This design was run with a modified .lib file in place of the original IHP SG13G2 PDK's. Gate delays, capacitances and power were changed (see the excerpt below), so these are not the results of the original IHP SG13G2. The PDK's .lef, .gds and wire RC files are unchanged.

### src/rtl/lpf_power_trigger.sv
// Windowed power detector and trigger for the 8-lane lowpass output.
// Each clock's 8 samples are squared and summed (two pipeline stages), the
// per-beat sums are integrated over a programmable window of valid beats, and
// a trigger FSM fires when a completed window's power exceeds a threshold.
//
// state    | meaning
// ---------+---------------------------------------------------------------
// DISARMED | triggering disabled (arm_i low); windowing still runs
// ARMED    | next window close with power > thresh_i fires trig_o
// HOLDOFF  | counting down hold_cnt; window closes never trigger here
module lpf_power_trigger #(
    parameter  int INBITS   = 13,
    parameter  int WINBITS  = 4,
    parameter  int HOLDBITS = 16,
    localparam int ACCBITS  = 2*INBITS + 3 + WINBITS
) (
    input  logic                          clk_i,
    input  logic                          rst_ni,
    input  logic [7:0][INBITS-1:0]        dat_i,
    input  logic                          dat_valid_i,
    input  logic [WINBITS-1:0]            win_len_i,
    input  logic [ACCBITS-1:0]            thresh_i,
    input  logic [HOLDBITS-1:0]           holdoff_i,
    input  logic                          arm_i,
    output logic [ACCBITS-1:0]            power_o,
    output logic                          power_valid_o,
    output logic                          trig_o,
    output logic [1:0]                    state_o
);

    localparam int SQBITS  = 2*INBITS;
    localparam int SUMBITS = 2*INBITS + 3;

    typedef enum logic [1:0] {
        DISARMED = 2'b00,
        ARMED    = 2'b01,
        HOLDOFF  = 2'b10
    } state_t;

    logic [7:0][SQBITS-1:0]  sq_q, sq_d;
    logic                    v1_q, v1_d;
    logic [SUMBITS-1:0]      sum2_q, sum2_d;
    logic                    v2_q, v2_d;
    logic [ACCBITS-1:0]      acc_q, acc_d;
    logic [WINBITS-1:0]      cnt_q, cnt_d;
    logic [WINBITS-1:0]      wlen_q, wlen_d;
    logic                    wlen_ld_q, wlen_ld_d;
    logic [ACCBITS-1:0]      power_q, power_d;
    logic                    pv_q, pv_d;
    logic                    trig_q, trig_d;
    state_t                  state_q, state_d;
    logic [HOLDBITS-1:0]     hold_q, hold_d;

    logic [ACCBITS-1:0]      acc_sum;
    logic                    win_close;
    logic                    hit;

    // Stage 1: square each signed sample; -4096^2 = 2^24 still fits unsigned.
    always_comb begin : square_comb
        logic signed [SQBITS-1:0] sext;
        sext = '0;
        for (int i = 0; i < 8; i++) begin
            sext    = {{INBITS{dat_i[i][INBITS-1]}}, dat_i[i]};
            sq_d[i] = sext * sext;
        end
        v1_d = dat_valid_i;
    end

    // Stage 2: sum the 8 squares; 3 extra bits cover the 8-way growth.
    always_comb begin
        sum2_d = '0;
        for (int i = 0; i < 8; i++) begin
            sum2_d = sum2_d + {3'b000, sq_q[i]};
        end
        v2_d = v1_q;
    end

    // Window integration; wlen reloads at reset release and at each window close.
    always_comb begin
        acc_sum   = acc_q + {{(ACCBITS-SUMBITS){1'b0}}, sum2_q};
        win_close = v2_q && (cnt_q == wlen_q);
        hit       = acc_sum > thresh_i;

        acc_d     = acc_q;
        cnt_d     = cnt_q;
        wlen_d    = wlen_q;
        wlen_ld_d = 1'b1;
        power_d   = power_q;
        pv_d      = 1'b0;

        if (!wlen_ld_q) begin
            wlen_d = win_len_i;
        end

        if (v2_q) begin
            if (win_close) begin
                power_d = acc_sum;
                pv_d    = 1'b1;
                acc_d   = '0;
                cnt_d   = '0;
                wlen_d  = win_len_i;
            end else begin
                acc_d = acc_sum;
                cnt_d = cnt_q + WINBITS'(1);
            end
        end
    end

    // Trigger FSM next state; a low arm_i overrides everything, including a hit.
    always_comb begin
        state_d = state_q;
        hold_d  = hold_q;
        trig_d  = 1'b0;

        if (!arm_i) begin
            state_d = DISARMED;
            hold_d  = '0;
        end else begin
            case (state_q)
                DISARMED: begin
                    state_d = ARMED;
                end
                ARMED: begin
                    if (win_close && hit) begin
                        trig_d  = 1'b1;
                        state_d = HOLDOFF;
                        hold_d  = holdoff_i;
                    end
                end
                HOLDOFF: begin
                    if (hold_q == '0) begin
                        state_d = ARMED;
                    end else begin
                        hold_d = hold_q - HOLDBITS'(1);
                    end
                end
                default: begin
                    state_d = DISARMED;
                    hold_d  = '0;
                end
            endcase
        end
    end

    // Pipeline, accumulator and output registers.
    always_ff @(posedge clk_i or negedge rst_ni) begin
        if (!rst_ni) begin
            sq_q      <= '0;
            v1_q      <= 1'b0;
            sum2_q    <= '0;
            v2_q      <= 1'b0;
            acc_q     <= '0;
            cnt_q     <= '0;
            wlen_q    <= '0;
            wlen_ld_q <= 1'b0;
            power_q   <= '0;
            pv_q      <= 1'b0;
        end else begin
            sq_q      <= sq_d;
            v1_q      <= v1_d;
            sum2_q    <= sum2_d;
            v2_q      <= v2_d;
            acc_q     <= acc_d;
            cnt_q     <= cnt_d;
            wlen_q    <= wlen_d;
            wlen_ld_q <= wlen_ld_d;
            power_q   <= power_d;
            pv_q      <= pv_d;
        end
    end

    // Trigger FSM state, holdoff counter and trigger pulse.
    always_ff @(posedge clk_i or negedge rst_ni) begin
        if (!rst_ni) begin
            state_q <= DISARMED;
            hold_q  <= '0;
            trig_q  <= 1'b0;
        end else begin
            state_q <= state_d;
            hold_q  <= hold_d;
            trig_q  <= trig_d;
        end
    end

    assign power_o       = power_q;
    assign power_valid_o = pv_q;
    assign trig_o        = trig_q;
    assign state_o       = state_q;

endmodule

### config.mk
export PLATFORM = ihp-sg13g2
export DESIGN_NAME = lpf_power_trigger
export DESIGN_NICKNAME = d
export VERILOG_FILES = /design/src/rtl/lpf_power_trigger.sv
export SDC_FILE = /design/constraint.sdc
export NUM_CORES = 2
export LEC_CHECK = 0
export BUFFER_PORTS_ARGS = -buffer_cell sg13g2_buf_2
export CORE_MARGIN = 18
export CORE_UTILIZATION = 25
export DETAILED_ROUTE_END_ITERATION = 6
export LIB_FILES = /design/modified/sg13g2_stdcell_typ_1p20V_25C.lib
export PLACE_DENSITY_LB_ADDON = 0.15
export SETUP_SLACK_MARGIN = 0.5
export SKIP_CTS_REPAIR_TIMING = 1
export SLEW_MARGIN = 0
export SYNTH_ARGS = -nofsm -noshare
export SYNTH_HDL_FRONTEND = slang
export SYNTH_SLANG_ARGS = --single-unit
export TNS_END_PERCENT = 5
### constraint.sdc
create_clock -name clk_i -period 7.4 [get_ports clk_i]
set_clock_uncertainty 0.1 [all_clocks]
set_input_delay 0 -clock clk_i [delete_from_list [all_inputs] [get_ports clk_i]]
set_output_delay 0 -clock clk_i [all_outputs]
set_load 0.05 [all_outputs]
### ihp-sg13g2_excerpts/config.mk
# From ihp-sg13g2/config.mk (excerpt)
# A value set with ?= is a default, which the design's own settings replace.
export DONT_USE_CELLS += \
sg13g2_lgcp_1 \
sg13g2_sighold \
sg13g2_slgcp_1 \
sg13g2_dfrbp_2
export CORE_MARGIN ?= 17.5
export PLACE_DENSITY ?= 0.65
export MIN_ROUTING_LAYER    ?= Metal2
export MAX_ROUTING_LAYER    ?= Metal5
### ihp-sg13g2_excerpts/tech.lef
# From ihp-sg13g2/lef/sg13g2_tech.lef (excerpt)
LAYER Metal2
  TYPE ROUTING ;
  DIRECTION VERTICAL ;
  PITCH 0.48 ;
  WIDTH 0.20 ;
END Metal2
LAYER Metal3
  TYPE ROUTING ;
  DIRECTION HORIZONTAL ;
  PITCH 0.42 ;
  WIDTH 0.20 ;
END Metal3
LAYER Metal4
  TYPE ROUTING ;
  DIRECTION VERTICAL ;
  PITCH 0.48 ;
  WIDTH 0.20 ;
END Metal4
LAYER Metal5
  TYPE ROUTING ;
  DIRECTION HORIZONTAL ;
  PITCH 0.42 ;
  WIDTH 0.20 ;
END Metal5
# From ihp-sg13g2/lef/sg13g2_stdcell.lef (excerpt)
SITE CoreSite
  CLASS CORE ;
  SIZE 0.48 BY 3.78 ;
END CoreSite
### ihp-sg13g2_excerpts/setRC.tcl
# From ihp-sg13g2/setRC.tcl (excerpt)
# kohm/um and pF/um, for estimates until the routed wires are extracted.
set_layer_rc -layer Metal2 -resistance 2.53519E-03 -capacitance 1.69121E-04
set_layer_rc -layer Metal3 -resistance 1.54329E-03 -capacitance 1.82832E-04
set_layer_rc -layer Metal4 -resistance 6.31424E-04 -capacitance 1.66454E-04
set_layer_rc -layer Metal5 -resistance 6.84051E-04 -capacitance 8.57431E-05
set_wire_rc -signal -resistance 2.07259E-03 -capacitance 1.73072E-04
set_wire_rc -clock -resistance 2.48603E-03 -capacitance 1.44812E-04
### ihp-sg13g2_excerpts/modified/cells.lib
/* modified .lib (not the original values) */
/* An excerpt, not the whole library; the values are the modified ones that the flow read. It holds,
   for a selection of cell families, the type with the most instances after synthesis. Some cells of
   the worst setup path after layout are included. Delay tables are given for some arcs of that
   path, cut to the rows and columns near its slews and loads. Of an arc's conditions, only those
   that set its delay on the path are kept. The other tables are samples, cut to their first index
   points. Everything else is left out. */
/* /design/modified/sg13g2_stdcell_typ_1p20V_25C.lib (modified) */
library (sg13g2_stdcell_typ_1p20V_25C) {
  delay_model : table_lookup;
  capacitive_load_unit (1,pf);
  leakage_power_unit : "1pW";
  time_unit : "1ns";
  voltage_unit : "1V";
  nom_voltage : 1.2;
  power_lut_template (POWER_7x7ds1) {
    variable_1 : input_transition_time;
    variable_2 : total_output_net_capacitance;
  }
  lu_table_template (TIMING_DELAY_7x7ds1) {
    variable_1 : input_net_transition;
    variable_2 : total_output_net_capacitance;
  }
  power_lut_template (passive_POWER_7x1ds1) {
    variable_1 : input_transition_time;
  }
  cell (sg13g2_a21oi_1) {
    area : 9.072;
    cell_leakage_power : 182.018;
    pin (Y) {
      direction : "output";
      function : "!((A1*A2)+B1)";
      max_capacitance : 0.3;
      timing () {
        related_pin : "A2";
        timing_sense : negative_unate;
        timing_type : combinational;
        cell_fall (TIMING_DELAY_7x7ds1) {
          index_1 ("0.0966, 0.174, 0.3294");
          index_2 ("0.001, 0.0234");
          values ( \
            "0.105887, 0.256351", \
            "0.133526, 0.303568", \
            "0.171968, 0.381435" \
          );
        }
      }
    }
    pin (A1) {
      direction : "input";
      capacitance : 0.00232072;
    }
    pin (A2) {
      direction : "input";
      capacitance : 0.00234811;
    }
    pin (B1) {
      direction : "input";
      capacitance : 0.00221628;
    }
  }
  cell (sg13g2_a221oi_1) {
    area : 14.5152;
    pin (Y) {
      direction : "output";
      function : "!((A1*A2)+(B1*B2)+C1)";
      max_capacitance : 0.3;
      timing () {
        related_pin : "B2";
        timing_sense : negative_unate;
        timing_type : combinational;
        when : "(A1 * !A2 * B1 * !C1)";
        cell_rise (TIMING_DELAY_7x7ds1) {
          index_1 ("0.0186, 0.0966");
          index_2 ("0.001, 0.0234");
          values ( \
            "0.156711, 0.448074", \
            "0.19895, 0.492881" \
          );
        }
      }
    }
    pin (A1) {
      direction : "input";
      capacitance : 0.00228424;
    }
    pin (A2) {
      direction : "input";
      capacitance : 0.0023119;
    }
    pin (B1) {
      direction : "input";
      capacitance : 0.00225189;
    }
    pin (B2) {
      direction : "input";
      capacitance : 0.00232585;
    }
    pin (C1) {
      direction : "input";
      capacitance : 0.00219904;
    }
  }
  cell (sg13g2_and2_1) {
    area : 9.072;
    cell_leakage_power : 126.601;
    pin (X) {
      direction : "output";
      function : "(A*B)";
      max_capacitance : 0.3;
      timing () {
        related_pin : "A";
        timing_sense : positive_unate;
        timing_type : combinational;
        cell_rise (TIMING_DELAY_7x7ds1) {
          index_1 ("0.0186, 0.0966");
          index_2 ("0.001, 0.0234, 0.039");
          values ( \
            "0.102098, 0.208026, 0.275329", \
            "0.15167, 0.259097, 0.326283" \
          );
        }
      }
    }
    pin (A) {
      direction : "input";
      capacitance : 0.00195777;
    }
    pin (B) {
      direction : "input";
      capacitance : 0.00195281;
    }
  }
  cell (sg13g2_buf_1) {
    area : 7.2576;
    cell_leakage_power : 123.555;
    pin (X) {
      direction : "output";
      function : "A";
      max_capacitance : 0.3;
      timing () {
        related_pin : "A";
        timing_sense : positive_unate;
        timing_type : combinational;
        cell_rise (TIMING_DELAY_7x7ds1) {
          index_1 ("0.0186, 0.0966");
          index_2 ("0.001, 0.0234, 0.039");
          values ( \
            "0.0894616, 0.207567, 0.286004", \
            "0.149354, 0.26861, 0.347175" \
          );
        }
      }
    }
    pin (A) {
      direction : "input";
      capacitance : 0.00237656;
    }
  }
  cell (sg13g2_dfrbpq_1) {
    area : 48.9888;
    cell_leakage_power : 1021.03;
    pin (Q) {
      direction : "output";
      function : "IQ";
      max_capacitance : 0.3;
      timing () {
        related_pin : "CLK";
        timing_sense : non_unate;
        timing_type : rising_edge;
        cell_rise (TIMING_DELAY_7x7ds1) {
          index_1 ("0.0186, 0.0966, 0.174");
          index_2 ("0.001, 0.0234, 0.039");
          values ( \
            "0.200079, 0.283592, 0.339036", \
            "0.24817, 0.332419, 0.388012", \
            "0.281027, 0.36512, 0.420699" \
          );
        }
      }
    }
    pin (CLK) {
      direction : "input";
      capacitance : 0.00252041;
      internal_power () {
        rise_power (passive_POWER_7x1ds1) {
          index_1 ("0.0186, 0.0966");
          values ( \
            "0.0110468, 0.0106605" \
          );
        }
      }
    }
    pin (D) {
      direction : "input";
      capacitance : 0.00129185;
    }
    pin (RESET_B) {
      direction : "input";
      capacitance : 0.00462886;
    }
    ff (IQ,IQN) {
      clear : "RESET_B'";
      clocked_on : "CLK";
      next_state : "D";
    }
  }
  cell (sg13g2_inv_1) {
    area : 5.4432;
    cell_leakage_power : 89.4645;
    pin (Y) {
      direction : "output";
      function : "!(A)";
      max_capacitance : 0.3;
      timing () {
        related_pin : "A";
        timing_sense : negative_unate;
        timing_type : combinational;
        cell_rise (TIMING_DELAY_7x7ds1) {
          index_1 ("0.0186, 0.0966");
          index_2 ("0.001, 0.0234, 0.039");
          values ( \
            "0.0201534, 0.083199, 0.125574", \
            "0.0390367, 0.124831, 0.168895" \
          );
        }
      }
    }
    pin (A) {
      direction : "input";
      capacitance : 0.00283878;
    }
  }
  cell (sg13g2_mux2_1) {
    area : 18.144;
    cell_leakage_power : 495.141;
    pin (X) {
      direction : "output";
      function : "(!S*A0)+(S*A1)";
      max_capacitance : 0.3;
      timing () {
        related_pin : "A0";
        timing_sense : positive_unate;
        timing_type : combinational;
        cell_rise (TIMING_DELAY_7x7ds1) {
          index_1 ("0.0186, 0.0966");
          index_2 ("0.001, 0.0234, 0.039");
          values ( \
            "0.102647, 0.1944, 0.252074", \
            "0.148788, 0.240974, 0.298773" \
          );
        }
      }
    }
    pin (A0) {
      direction : "input";
      capacitance : 0.00222444;
    }
    pin (A1) {
      direction : "input";
      capacitance : 0.00230769;
    }
    pin (S) {
      direction : "input";
      capacitance : 0.00404025;
    }
  }
  cell (sg13g2_nand2_1) {
    area : 7.2576;
    cell_leakage_power : 142.18;
    pin (Y) {
      direction : "output";
      function : "!(A*B)";
      max_capacitance : 0.3;
      timing () {
        related_pin : "A";
        timing_sense : negative_unate;
        timing_type : combinational;
        cell_fall (TIMING_DELAY_7x7ds1) {
          index_1 ("0.3294, 0.6408");
          index_2 ("0.001, 0.0234");
          values ( \
            "0.133334, 0.411448", \
            "0.173181, 0.54356" \
          );
        }
      }
    }
    pin (A) {
      direction : "input";
      capacitance : 0.00259734;
    }
    pin (B) {
      direction : "input";
      capacitance : 0.00268031;
    }
  }
  cell (sg13g2_nor2_1) {
    area : 7.2576;
    cell_leakage_power : 151.75;
    pin (Y) {
      direction : "output";
      function : "!(A+B)";
      max_capacitance : 0.3;
    }
    pin (A) {
      direction : "input";
      capacitance : 0.00240214;
    }
    pin (B) {
      direction : "input";
      capacitance : 0.00230606;
    }
  }
  cell (sg13g2_nor2b_1) {
    area : 9.072;
    pin (Y) {
      direction : "output";
      function : "!(A+!B_N)";
      max_capacitance : 0.3;
      timing () {
        related_pin : "B_N";
        timing_sense : positive_unate;
        timing_type : combinational;
        cell_fall (TIMING_DELAY_7x7ds1) {
          index_1 ("0.174, 0.3294");
          index_2 ("0.001, 0.0234");
          values ( \
            "0.194453, 0.291034", \
            "0.243889, 0.344987" \
          );
        }
      }
    }
    pin (A) {
      direction : "input";
      capacitance : 0.00230955;
    }
    pin (B_N) {
      direction : "input";
      capacitance : 0.00179008;
    }
  }
  cell (sg13g2_o21ai_1) {
    area : 9.072;
    cell_leakage_power : 178.562;
    pin (Y) {
      direction : "output";
      function : "!((A1+A2)*B1)";
      max_capacitance : 0.3;
      timing () {
        related_pin : "A1";
        timing_sense : negative_unate;
        timing_type : combinational;
        cell_rise (TIMING_DELAY_7x7ds1) {
          index_1 ("0.0966, 0.174");
          index_2 ("0.001, 0.0234");
          values ( \
            "0.138255, 0.371246", \
            "0.165132, 0.411459" \
          );
        }
      }
      internal_power () {
        related_pin : "B1";
        rise_power (POWER_7x7ds1) {
          index_1 ("0.0186, 0.0966");
          index_2 ("0.001, 0.0234");
          values ( \
            "0.0009839, 0.00128227", \
            "0.000894797, 0.00114514" \
          );
        }
      }
    }
    pin (A1) {
      direction : "input";
      capacitance : 0.00252866;
    }
    pin (A2) {
      direction : "input";
      capacitance : 0.00250545;
    }
    pin (B1) {
      direction : "input";
      capacitance : 0.00240722;
    }
  }
  cell (sg13g2_or2_1) {
    area : 9.072;
    cell_leakage_power : 173.491;
    pin (X) {
      direction : "output";
      function : "(A+B)";
      max_capacitance : 0.3;
      timing () {
        related_pin : "A";
        timing_sense : positive_unate;
        timing_type : combinational;
        cell_rise (TIMING_DELAY_7x7ds1) {
          index_1 ("0.0186, 0.0966, 0.174");
          index_2 ("0.001, 0.0234, 0.039");
          values ( \
            "0.074404, 0.16149, 0.218822", \
            "0.12346, 0.211237, 0.268638", \
            "0.155096, 0.24402, 0.301368" \
          );
        }
      }
    }
    pin (A) {
      direction : "input";
      capacitance : 0.001975;
    }
    pin (B) {
      direction : "input";
      capacitance : 0.0018377;
    }
  }
  cell (sg13g2_tiehi) {
    area : 7.2576;
    cell_leakage_power : 57.4854;
    pin (L_HI) {
      direction : "output";
      function : "1";
    }
  }
  cell (sg13g2_xnor2_1) {
    area : 14.5152;
    cell_leakage_power : 292.15;
    pin (Y) {
      direction : "output";
      function : "!(A^B)";
      max_capacitance : 0.3;
      timing () {
        related_pin : "A";
        timing_sense : positive_unate;
        timing_type : combinational;
        when : "B";
        cell_rise (TIMING_DELAY_7x7ds1) {
          index_1 ("0.0186, 0.0966, 0.174, 0.3294, 0.6408");
          index_2 ("0.001, 0.0234, 0.039");
          values ( \
            "0.121055, 0.233899, 0.305709", \
            "0.172491, 0.286969, 0.359133", \
            "0.207674, 0.323997, 0.39644", \
            "0.258527, 0.378525, 0.451004", \
            "0.328793, 0.460516, 0.532664" \
          );
        }
      }
      internal_power () {
        related_pin : "B";
        rise_power (POWER_7x7ds1) {
          index_1 ("0.0186, 0.0966, 0.174");
          index_2 ("0.001, 0.0234, 0.039");
          values ( \
            "0.00747738, 0.0074463, 0.00727666", \
            "0.00716042, 0.00730861, 0.0072726", \
            "0.00716567, 0.00732172, 0.00727003" \
          );
        }
      }
    }
    pin (A) {
      direction : "input";
      capacitance : 0.00494718;
    }
    pin (B) {
      direction : "input";
      capacitance : 0.00447771;
    }
  }
}
(results with the modified .lib)
Word level (Yosys, flattened, before mapping). Index checks and enable logic that the tools add are counted.

Register bits after elaboration: 334. Latch bits: 0. Bits in writable memories: 0. Memory bits (read-only): 0. Input port bits: 161. Output and inout port bits: 37. Memories kept: 0.

$add $sub $neg: 10. Multipliers: 8. Div/mod/pow operators: 0. $lt $le $gt $ge: 1. Eq/ne operators: 7. Shift operators: 0. Muxes and demuxes: 18. Bitwise operators: 0. Reduce and logical (&&, ||, !) cells: 7.

Operators with widths (count): multiplier 13 x 13 -> 26 bit (8); adder 29 x 26 -> 29 bit (4); two-way mux 16 bit (3); one-hot mux 16 bit (3 select lines) (1); adder 33 x 29 -> 33 bit (1); greater-than comparator 33 bit (1); two-way mux 33 bit (1); adder 28 x 26 -> 29 bit (1); adder 27 x 26 -> 28 bit (1); adder 26 x 26 -> 27 bit (1); zero test 16 bit (1); two-way mux 4 bit (4); subtractor 16 x 1 -> 16 bit (second input constant) (1); != test 3 bit (second input constant) (3); two-way mux 2 bit (3); one-hot mux 2 bit (3 select lines) (1); two-way mux 1 bit (5); adder 4 x 1 -> 4 bit (second input constant) (1); == test 4 bit (1); AND reduction 2 bit (2); AND reduction 3 bit (1); == test 2 x 1 -> 1 bit (second input constant) (1); == test 2 bit (second input constant) (1); logical AND 1 bit (2); other kinds (2) (2).

Depth between registers and ports, before layout.
Depth after elaboration: 7. Mapped depth: 36. Gate-level depth less buffers: 24.

Worst setup path before layout. Ideal clock, no wire load.

Kind: register to register. From: reg acc_q[1]. To: reg hold_q[12]. Arrival: 5.626 ns. Setup slack: 1.495 ns. Cell stages (with the launch flop): 36. Buffers on the path: 11. Cell sequence: dfrbpq_1 buf_2 a22oi_1 nor3_1 a221oi_1 o21ai_1 buf_2 a21oi_1 buf_4 or3_1 buf_1 nand4_1 a21oi_1 buf_4 a21oi_1 a21oi_2 nor2_1 o21ai_1 buf_2 nor2_1 o21ai_1 a21oi_1 buf_8 xnor2_1 xnor2_1 nor4_1 o21ai_1 nand3_1 o21ai_1 buf_4 nor2_1 buf_2 or2_1 buf_8 buf_8 o21ai_1.

Longest elaborated chain between the ends: 5.

RTL lines: start: declaration (line 44) `logic [ACCBITS-1:0] acc_q, acc_d;`; start signal: assignment (line 152) `acc_q <= '0;`; start signal: assignment (line 163) `acc_q <= acc_d;`; adder 33 x 29 -> 33 bit (line 80) `acc_sum = acc_q + {{(ACCBITS-SUMBITS){1'b0}}, sum2_q};`; greater-than comparator 33 bit (line 82) `hit = acc_sum > thresh_i;`; logical AND 1 bit (line 124) `if (win_close && hit) begin`; != test 3 bit (no line); AND reduction 3 bit (no line); end signal: assignment (line 180) `hold_q <= hold_d;`; end: declaration (line 52) `logic [HOLDBITS-1:0] hold_q, hold_d;`.

No other way between the ends. A chain may end at the register's enable or synchronous reset.

Worst setup path after layout.
From: reg sq_q[40] (netlist name). To: reg sum2_q[26].

Longest elaborated chain between the ends: 7.

RTL lines: start: declaration (line 40) `logic [7:0][SQBITS-1:0] sq_q, sq_d;`; start signal: assignment (line 159) `sq_q <= sq_d;`; adder 26 x 26 -> 27 bit (line 73) `sum2_d = sum2_d + {3'b000, sq_q[i]};`; adder 27 x 26 -> 28 bit (line 73); adder 28 x 26 -> 29 bit (line 73); adder 29 x 26 -> 29 bit (4 in series) (line 73); net sum2_d[26] (line 42) `logic [SUMBITS-1:0] sum2_q, sum2_d;`; end signal: assignment (line 161) `sum2_q <= sum2_d;`; end: declaration (line 42).

The timed path passes the listed nets, and every way through them passes these cells.

Cells and area after synthesis, for the excerpt's cell types.
Instances and area: xnor2_1 (count 1673, area of all instances 24283.9 µm²); o21ai_1 (count 1492, area of all instances 13535.4 µm²); nand2_1 (count 1455, area of all instances 10559.8 µm²); nor2_1 (count 1273, area of all instances 9238.9 µm²); buf_1 (count 1078, area of all instances 7823.7 µm²); a21oi_1 (count 975, area of all instances 8845.2 µm²); inv_1 (count 430, area of all instances 2340.6 µm²); dfrbpq_1 (count 318, area of all instances 15578.4 µm²); and2_1 (count 299, area of all instances 2712.5 µm²); nor2b_1 (count 248, area of all instances 2249.9 µm²); or2_1 (count 220, area of all instances 1995.8 µm²); a221oi_1 (count 178, area of all instances 2583.7 µm²); mux2_1 (count 136, area of all instances 2467.6 µm²); tiehi (count 1, area of all instances 7.3 µm²); other types (28) (count 3463, area of all instances 42261.1 µm²); total (count 13239, area of all instances 146483.8 µm²).

Cell delays on the worst setup path of the routed design. Loads are pin plus wire capacitance. Wire resistance can move a delay away from a plain table lookup.

Kind: register to register. Clock arrival at the launching flip-flop: 0.5953 ns.

Arcs: dfrbpq_1 (arc CLK->Q, edge in and out rise->rise, wire delay to the input 0.0000 ns, input slew 0.0437 ns, fanout 3, output load 0.0199 pF, cell delay 0.2861 ns, arrival at the output 0.8814 ns); xnor2_1 (arc A->Y, edge in and out rise->rise, wire delay to the input 0.0005 ns, input slew 0.1131 ns, fanout 1, output load 0.0058 pF, cell delay 0.2045 ns, arrival at the output 1.0864 ns); xnor2_1 (arc B->Y, edge in and out rise->rise, wire delay to the input 0.0001 ns, input slew 0.1405 ns, fanout 3, output load 0.0415 pF, cell delay 0.5649 ns, arrival at the output 1.6514 ns); xnor2_1 (arc A->Y, edge in and out rise->rise, wire delay to the input 0.0027 ns, input slew 0.6017 ns, fanout 1, output load 0.0058 pF, cell delay 0.3479 ns, arrival at the output 2.0019 ns); xnor2_1 (arc B->Y, edge in and out rise->rise, wire delay to the input 0.0000 ns, input slew 0.2416 ns, fanout 3, output load 0.0186 pF, cell delay 0.3968 ns, arrival at the output 2.3988 ns); nand2_1 (arc A->Y, edge in and out rise->fall, wire delay to the input 0.0004 ns, input slew 0.3447 ns, fanout 4, output load 0.0180 pF, cell delay 0.3502 ns, arrival at the output 2.7494 ns); a21oi_1 (arc A1->Y, edge in and out fall->rise, wire delay to the input 0.0002 ns, input slew 0.2864 ns, fanout 2, output load 0.0075 pF, cell delay 0.2187 ns, arrival at the output 2.9682 ns); o21ai_1 (arc A2->Y, edge in and out rise->fall, wire delay to the input 0.0000 ns, input slew 0.1812 ns, fanout 1, output load 0.0062 pF, cell delay 0.1514 ns, arrival at the output 3.1197 ns); nand2b_1 (arc A_N->Y, edge in and out fall->fall, wire delay to the input 0.0001 ns, input slew 0.1163 ns, fanout 1, output load 0.0032 pF, cell delay 0.1754 ns, arrival at the output 3.2952 ns); a221oi_1 (arc B2->Y, edge in and out fall->rise, wire delay to the input 0.0000 ns, input slew 0.0592 ns, fanout 1, output load 0.0086 pF, cell delay 0.2776 ns, arrival at the output 3.5728 ns); xor2_1 (arc B->X, edge in and out rise->rise, wire delay to the input 0.0001 ns, input slew 0.2633 ns, fanout 3, output load 0.0098 pF, cell delay 0.3271 ns, arrival at the output 3.9001 ns); a22oi_1 (arc B2->Y, edge in and out rise->fall, wire delay to the input 0.0001 ns, input slew 0.2529 ns, fanout 2, output load 0.0114 pF, cell delay 0.2249 ns, arrival at the output 4.1250 ns); nor2b_1 (arc B_N->Y, edge in and out fall->fall, wire delay to the input 0.0002 ns, input slew 0.2176 ns, fanout 2, output load 0.0079 pF, cell delay 0.2385 ns, arrival at the output 4.3637 ns); a221oi_1 (arc A2->Y, edge in and out fall->rise, wire delay to the input 0.0001 ns, input slew 0.1214 ns, fanout 2, output load 0.0146 pF, cell delay 0.4052 ns, arrival at the output 4.7690 ns); o21ai_1 (arc A1->Y, edge in and out rise->fall, wire delay to the input 0.0004 ns, input slew 0.3517 ns, fanout 2, output load 0.0069 pF, cell delay 0.2201 ns, arrival at the output 4.9894 ns); a21oi_1 (arc A2->Y, edge in and out fall->rise, wire delay to the input 0.0001 ns, input slew 0.1397 ns, fanout 1, output load 0.0038 pF, cell delay 0.1613 ns, arrival at the output 5.1508 ns); a21oi_1 (arc B1->Y, edge in and out rise->fall, wire delay to the input 0.0000 ns, input slew 0.1038 ns, fanout 2, output load 0.0142 pF, cell delay 0.1332 ns, arrival at the output 5.2840 ns); a21oi_1 (arc A2->Y, edge in and out fall->rise, wire delay to the input 0.0003 ns, input slew 0.2073 ns, fanout 2, output load 0.0115 pF, cell delay 0.2581 ns, arrival at the output 5.5424 ns); a21oi_1 (arc A2->Y, edge in and out rise->fall, wire delay to the input 0.0001 ns, input slew 0.1942 ns, fanout 2, output load 0.0108 pF, cell delay 0.2149 ns, arrival at the output 5.7574 ns); a21o_1 (arc A2->X, edge in and out fall->fall, wire delay to the input 0.0001 ns, input slew 0.1417 ns, fanout 3, output load 0.0137 pF, cell delay 0.2656 ns, arrival at the output 6.0231 ns); a21oi_1 (arc A1->Y, edge in and out fall->rise, wire delay to the input 0.0002 ns, input slew 0.0864 ns, fanout 2, output load 0.0069 pF, cell delay 0.1542 ns, arrival at the output 6.1775 ns); a21oi_1 (arc A1->Y, edge in and out rise->fall, wire delay to the input 0.0001 ns, input slew 0.1466 ns, fanout 2, output load 0.0091 pF, cell delay 0.1805 ns, arrival at the output 6.3581 ns); o21ai_1 (arc A1->Y, edge in and out fall->rise, wire delay to the input 0.0001 ns, input slew 0.1434 ns, fanout 2, output load 0.0096 pF, cell delay 0.2472 ns, arrival at the output 6.6054 ns); xnor2_1 (arc A->Y, edge in and out rise->rise, wire delay to the input 0.0001 ns, input slew 0.1958 ns, fanout 1, output load 0.0025 pF, cell delay 0.2228 ns, arrival at the output 6.8283 ns).

Arrival: 6.8283 ns. Required time: 7.7236 ns. Setup slack: 0.8952 ns.

(results with the modified .lib)
==> summary.md <==
| Metric | Value |
|---|---|
| Outcome | finished, final reports clean |
| Sum of negative setup slack | 0 ps |
| Main flop type after synthesis | dfrbpq_1 |
| Synth unique cells | 42 |
| Max-fanout violation count | 0 |
| Synth cell count leaders | 1673 x xnor2_1, 1492 x o21ai_1, 1455 x nand2_1 |
| CORE AREA | 584000 sq um |
| Crit path kind | reg -> reg |
| Total global routing overflow | 0 |
| Clock sinks | 318 |
| Final Max Tran Viols | 0 |
| RSZ-0062 raised after global routing | true |
| Detailed Place HPWL | 327000 um |
| DR vias | 79900 |
| Layout Area Growth over Synthesis | -4.84% |
| Drt initial violations | 3593 |
| Slew margin rel. | 69.6% |
| Row count | 202 |
| Final Non-Filler Cells | 12600 |
| Top area cells in the synthesized netlist | xnor2_1 17%, dfrbpq_1 11%, o21ai_1 9.2%, nand2_1 7.2%, xor2_1 6.6% |
| Critical path capture point type | flop |
| Mean Syn Cell Area | 11.1 sq um |
| Number of global-route vias before repair | 80500 |
| Largest net degree at the start of global routing | 9 |
| Worst min-delay path class | in -> reg |
| Routability cong. | 0.453 |
| Antenna violations before repair | 24 |
| Period utilisation layout | 87.9% |
| Die ar. | 642000 sq um |
| Crit path max fanout | 4 |
| IO Pins | 198 |
| Final min period | 6500 ps |
| Footprint of the multi-input gates | 109000 sq um |
| Routing usage on Metal2 | 17.5% |
| Routed WL | 382000 um |
| Reg clk slew, reported paths | 50 ps |
| Port Buf Inserts | 197 |
| Clk buf depth | 3 |
| F_max | 154 MHz |
| CP arrival | 6830 ps |
| Via density | 6.32 |
| Post-synth top area cell | xnor2_1 |
| Share of cells above drive strength 1 | 3.25% |
| Global-route wire length before repair | 570000 um |
| Seq/Total Area, Yosys | 10.6% |
| Die Height | 801 um |
| Metal2 Wirelength | 201000 um |
| Register Area | 15600 sq um |
| Synth warn | 1 |
| Nets@finish | 12800 |
| Most used routing layer in global routing | Metal2 |
| Die width | 801 um |
| Hold wc startpoint | thresh_i[32] |
| Top-area cell type share of the netlist area | 16.6% |
| Final setup violation count | 0 |
| Worst slew pin tran | 762 ps |
| Data required time of the critical path | 7720 ps |
| Total CTS buffers | 49 |
| Taps Inserted | 0 |
| Dpl cells | 12600 |
| Critical R2R Launch | sq_q[40]$_DFF_PN0_ |
| DRC | 0 |
| CTS H-tree depth | 3 |
| Metal4 Use GR | 0.0429% |
| DRT Pass-1 Iters | 7 |
| Initial core utilization | 25.1% |
| CP Launch Point | sq_q[40]$_DFF_PN0_ |
| Remaining antenna violation count | 0 |
| Gr usage total | 7.37% |
| Count of state elements after synthesis | 318 |
| Syn Inst Count | 13200 |
| Routed Metal4 length | 6860 um |
| Worst-skew pair later-pin latency | 620 ps |
| Synthesized cell area | 146000 sq um |
| Startpoint types | flop |
| Count leader, synth | xnor2_1 |
| GRT Metal3 Usage | 12.4% |
| CTS tree | built |
| Root Driver | buf_16 |
| Max-cap violations | 0 |
| Routed Metal3 length | 174000 um |
| Wire per inst | 30.2 um |
| Fill count | 42500 |
| Mapped Nets | 13400 |
| Final hold vios | 0 |
-- placed cells by master (no fill, tap or decap), types with 20 or more instances in the layout --
cell           instances
a21o_1               328
a21oi_1              974
a221oi_1             178
a22oi_1              334
and2_1               299
and3_1                53
and4_1                20
buf_1                928
buf_16                49
buf_2                257
dfrbpq_1             318
dlygate4sd3_1         24
inv_1                430
mux2_1               136
nand2_1             1455
nand2_2               31
nand2b_1             384
nand3_1              280
nand3b_1              76
nand4_1              103
nor2_1              1269
nor2_2                25
nor2b_1              248
nor3_1               227
nor4_1                42
o21ai_1             1492
or2_1                220
or3_1                 58
xnor2_1             1673
xor2_1               667
-- worst max-delay path, stage by stage, from the launching register on --
cell and delay (ps):
dfrbpq_1 290, xnor2_1 200, xnor2_1 560, xnor2_1 350, xnor2_1 400, nand2_1 350, a21oi_1 220, o21ai_1 150
nand2b_1 180, a221oi_1 280, xor2_1 330, a22oi_1 220, nor2b_1 240, a221oi_1 410, o21ai_1 220, a21oi_1 160
a21oi_1 130, a21oi_1 260, a21oi_1 210, a21o_1 270, a21oi_1 150, a21oi_1 180, o21ai_1 250, xnor2_1 220
-- state kept, by name (all words and copies together), names as in the netlist --
name / flops
wlen_q: 4
power_valid_o: 1
power_o: 33
sq_q: 192
sum2_q: 29
v1_q: 1
acc_q: 33
cnt_q: 4
wlen_ld_q: 1
hold_q: 16
trig_o: 1
state_o: 2
v2_q: 1
-- stage by stage --
| stage | setup WS, ps | utilization, % | area [sq um] | hold WS, ps |
|---|---|---|---|---|
| final | 895 | 23.9 | 139000 | 81.4 |
| after global routing | 254 | 23.9 | 139000 | -1.38 |
| after CTS | 332 | 23.8 | 139000 | -710 |
| after detailed placement | 381 | 23.4 | 137000 | 56.1 |
| after global placement | 345 | 23.4 | 137000 | 54.8 |
| after floorplan | 1500 | - | 146000 | -58.7 |
-- cell families (layout without fill, tap and decap cells) --
| family | after synthesis | in the layout | synth area share, % |
|---|---|---|---|
| other | 2 | 8 | 0.00991 |
| muxes | 136 | 136 | 1.68 |
| buffers and inverters | 2306 | 1706 | 14.7 |
| and+or+nand+nor | 4818 | 4818 | 27.3 |
| DFF | 318 | 318 | 10.6 |
| xor gates and xnor gates | 2340 | 2340 | 23.2 |
| AOI/OAI and AO/OA | 3319 | 3319 | 22.5 |
-- metal layers --
metal	share of wire (%)	up-vias
Metal5	0.045	-
Metal4	1.8	24
Metal3	46	1014
Metal2	53	36900
Metal1	-	42000
-- cell type report --
type / count / area share (%)
antenna: 6 / 0.0234
clock buffer: 49 / 1.59
clock inverter: 1 / 0.00521
inverter: 437 / 1.72
multi-input combinational: 10600 / 78.5
sequential: 318 / 11.2
tie: 2 / 0.0104
timing repair buffer: 1219 / 6.95
-- path summary, 6_finish.rpt --
check | endpoint | slack, ps | depth (start not counted)
worst max-delay path | sum2_q[26]$_DFF_PN0_ | 900 | 23
worst min-delay path | trig_o$_DFF_PN0_ | 80 | 5
worst max register to register | sum2_q[26]$_DFF_PN0_ | 900 | 23
worst min register to register | v2_q$_DFF_PN0_ | 160 | 0
max in group asynchronous | sum2_q[0]$_DFF_PN0_ | 4220 | 7
min in group asynchronous | sq_q[143]$_DFF_PN0_ | 580 | 2
Power is left out: the tool's default activity adds up to more than one toggle a clock period on the data nets, which glitch-free logic cannot reach.
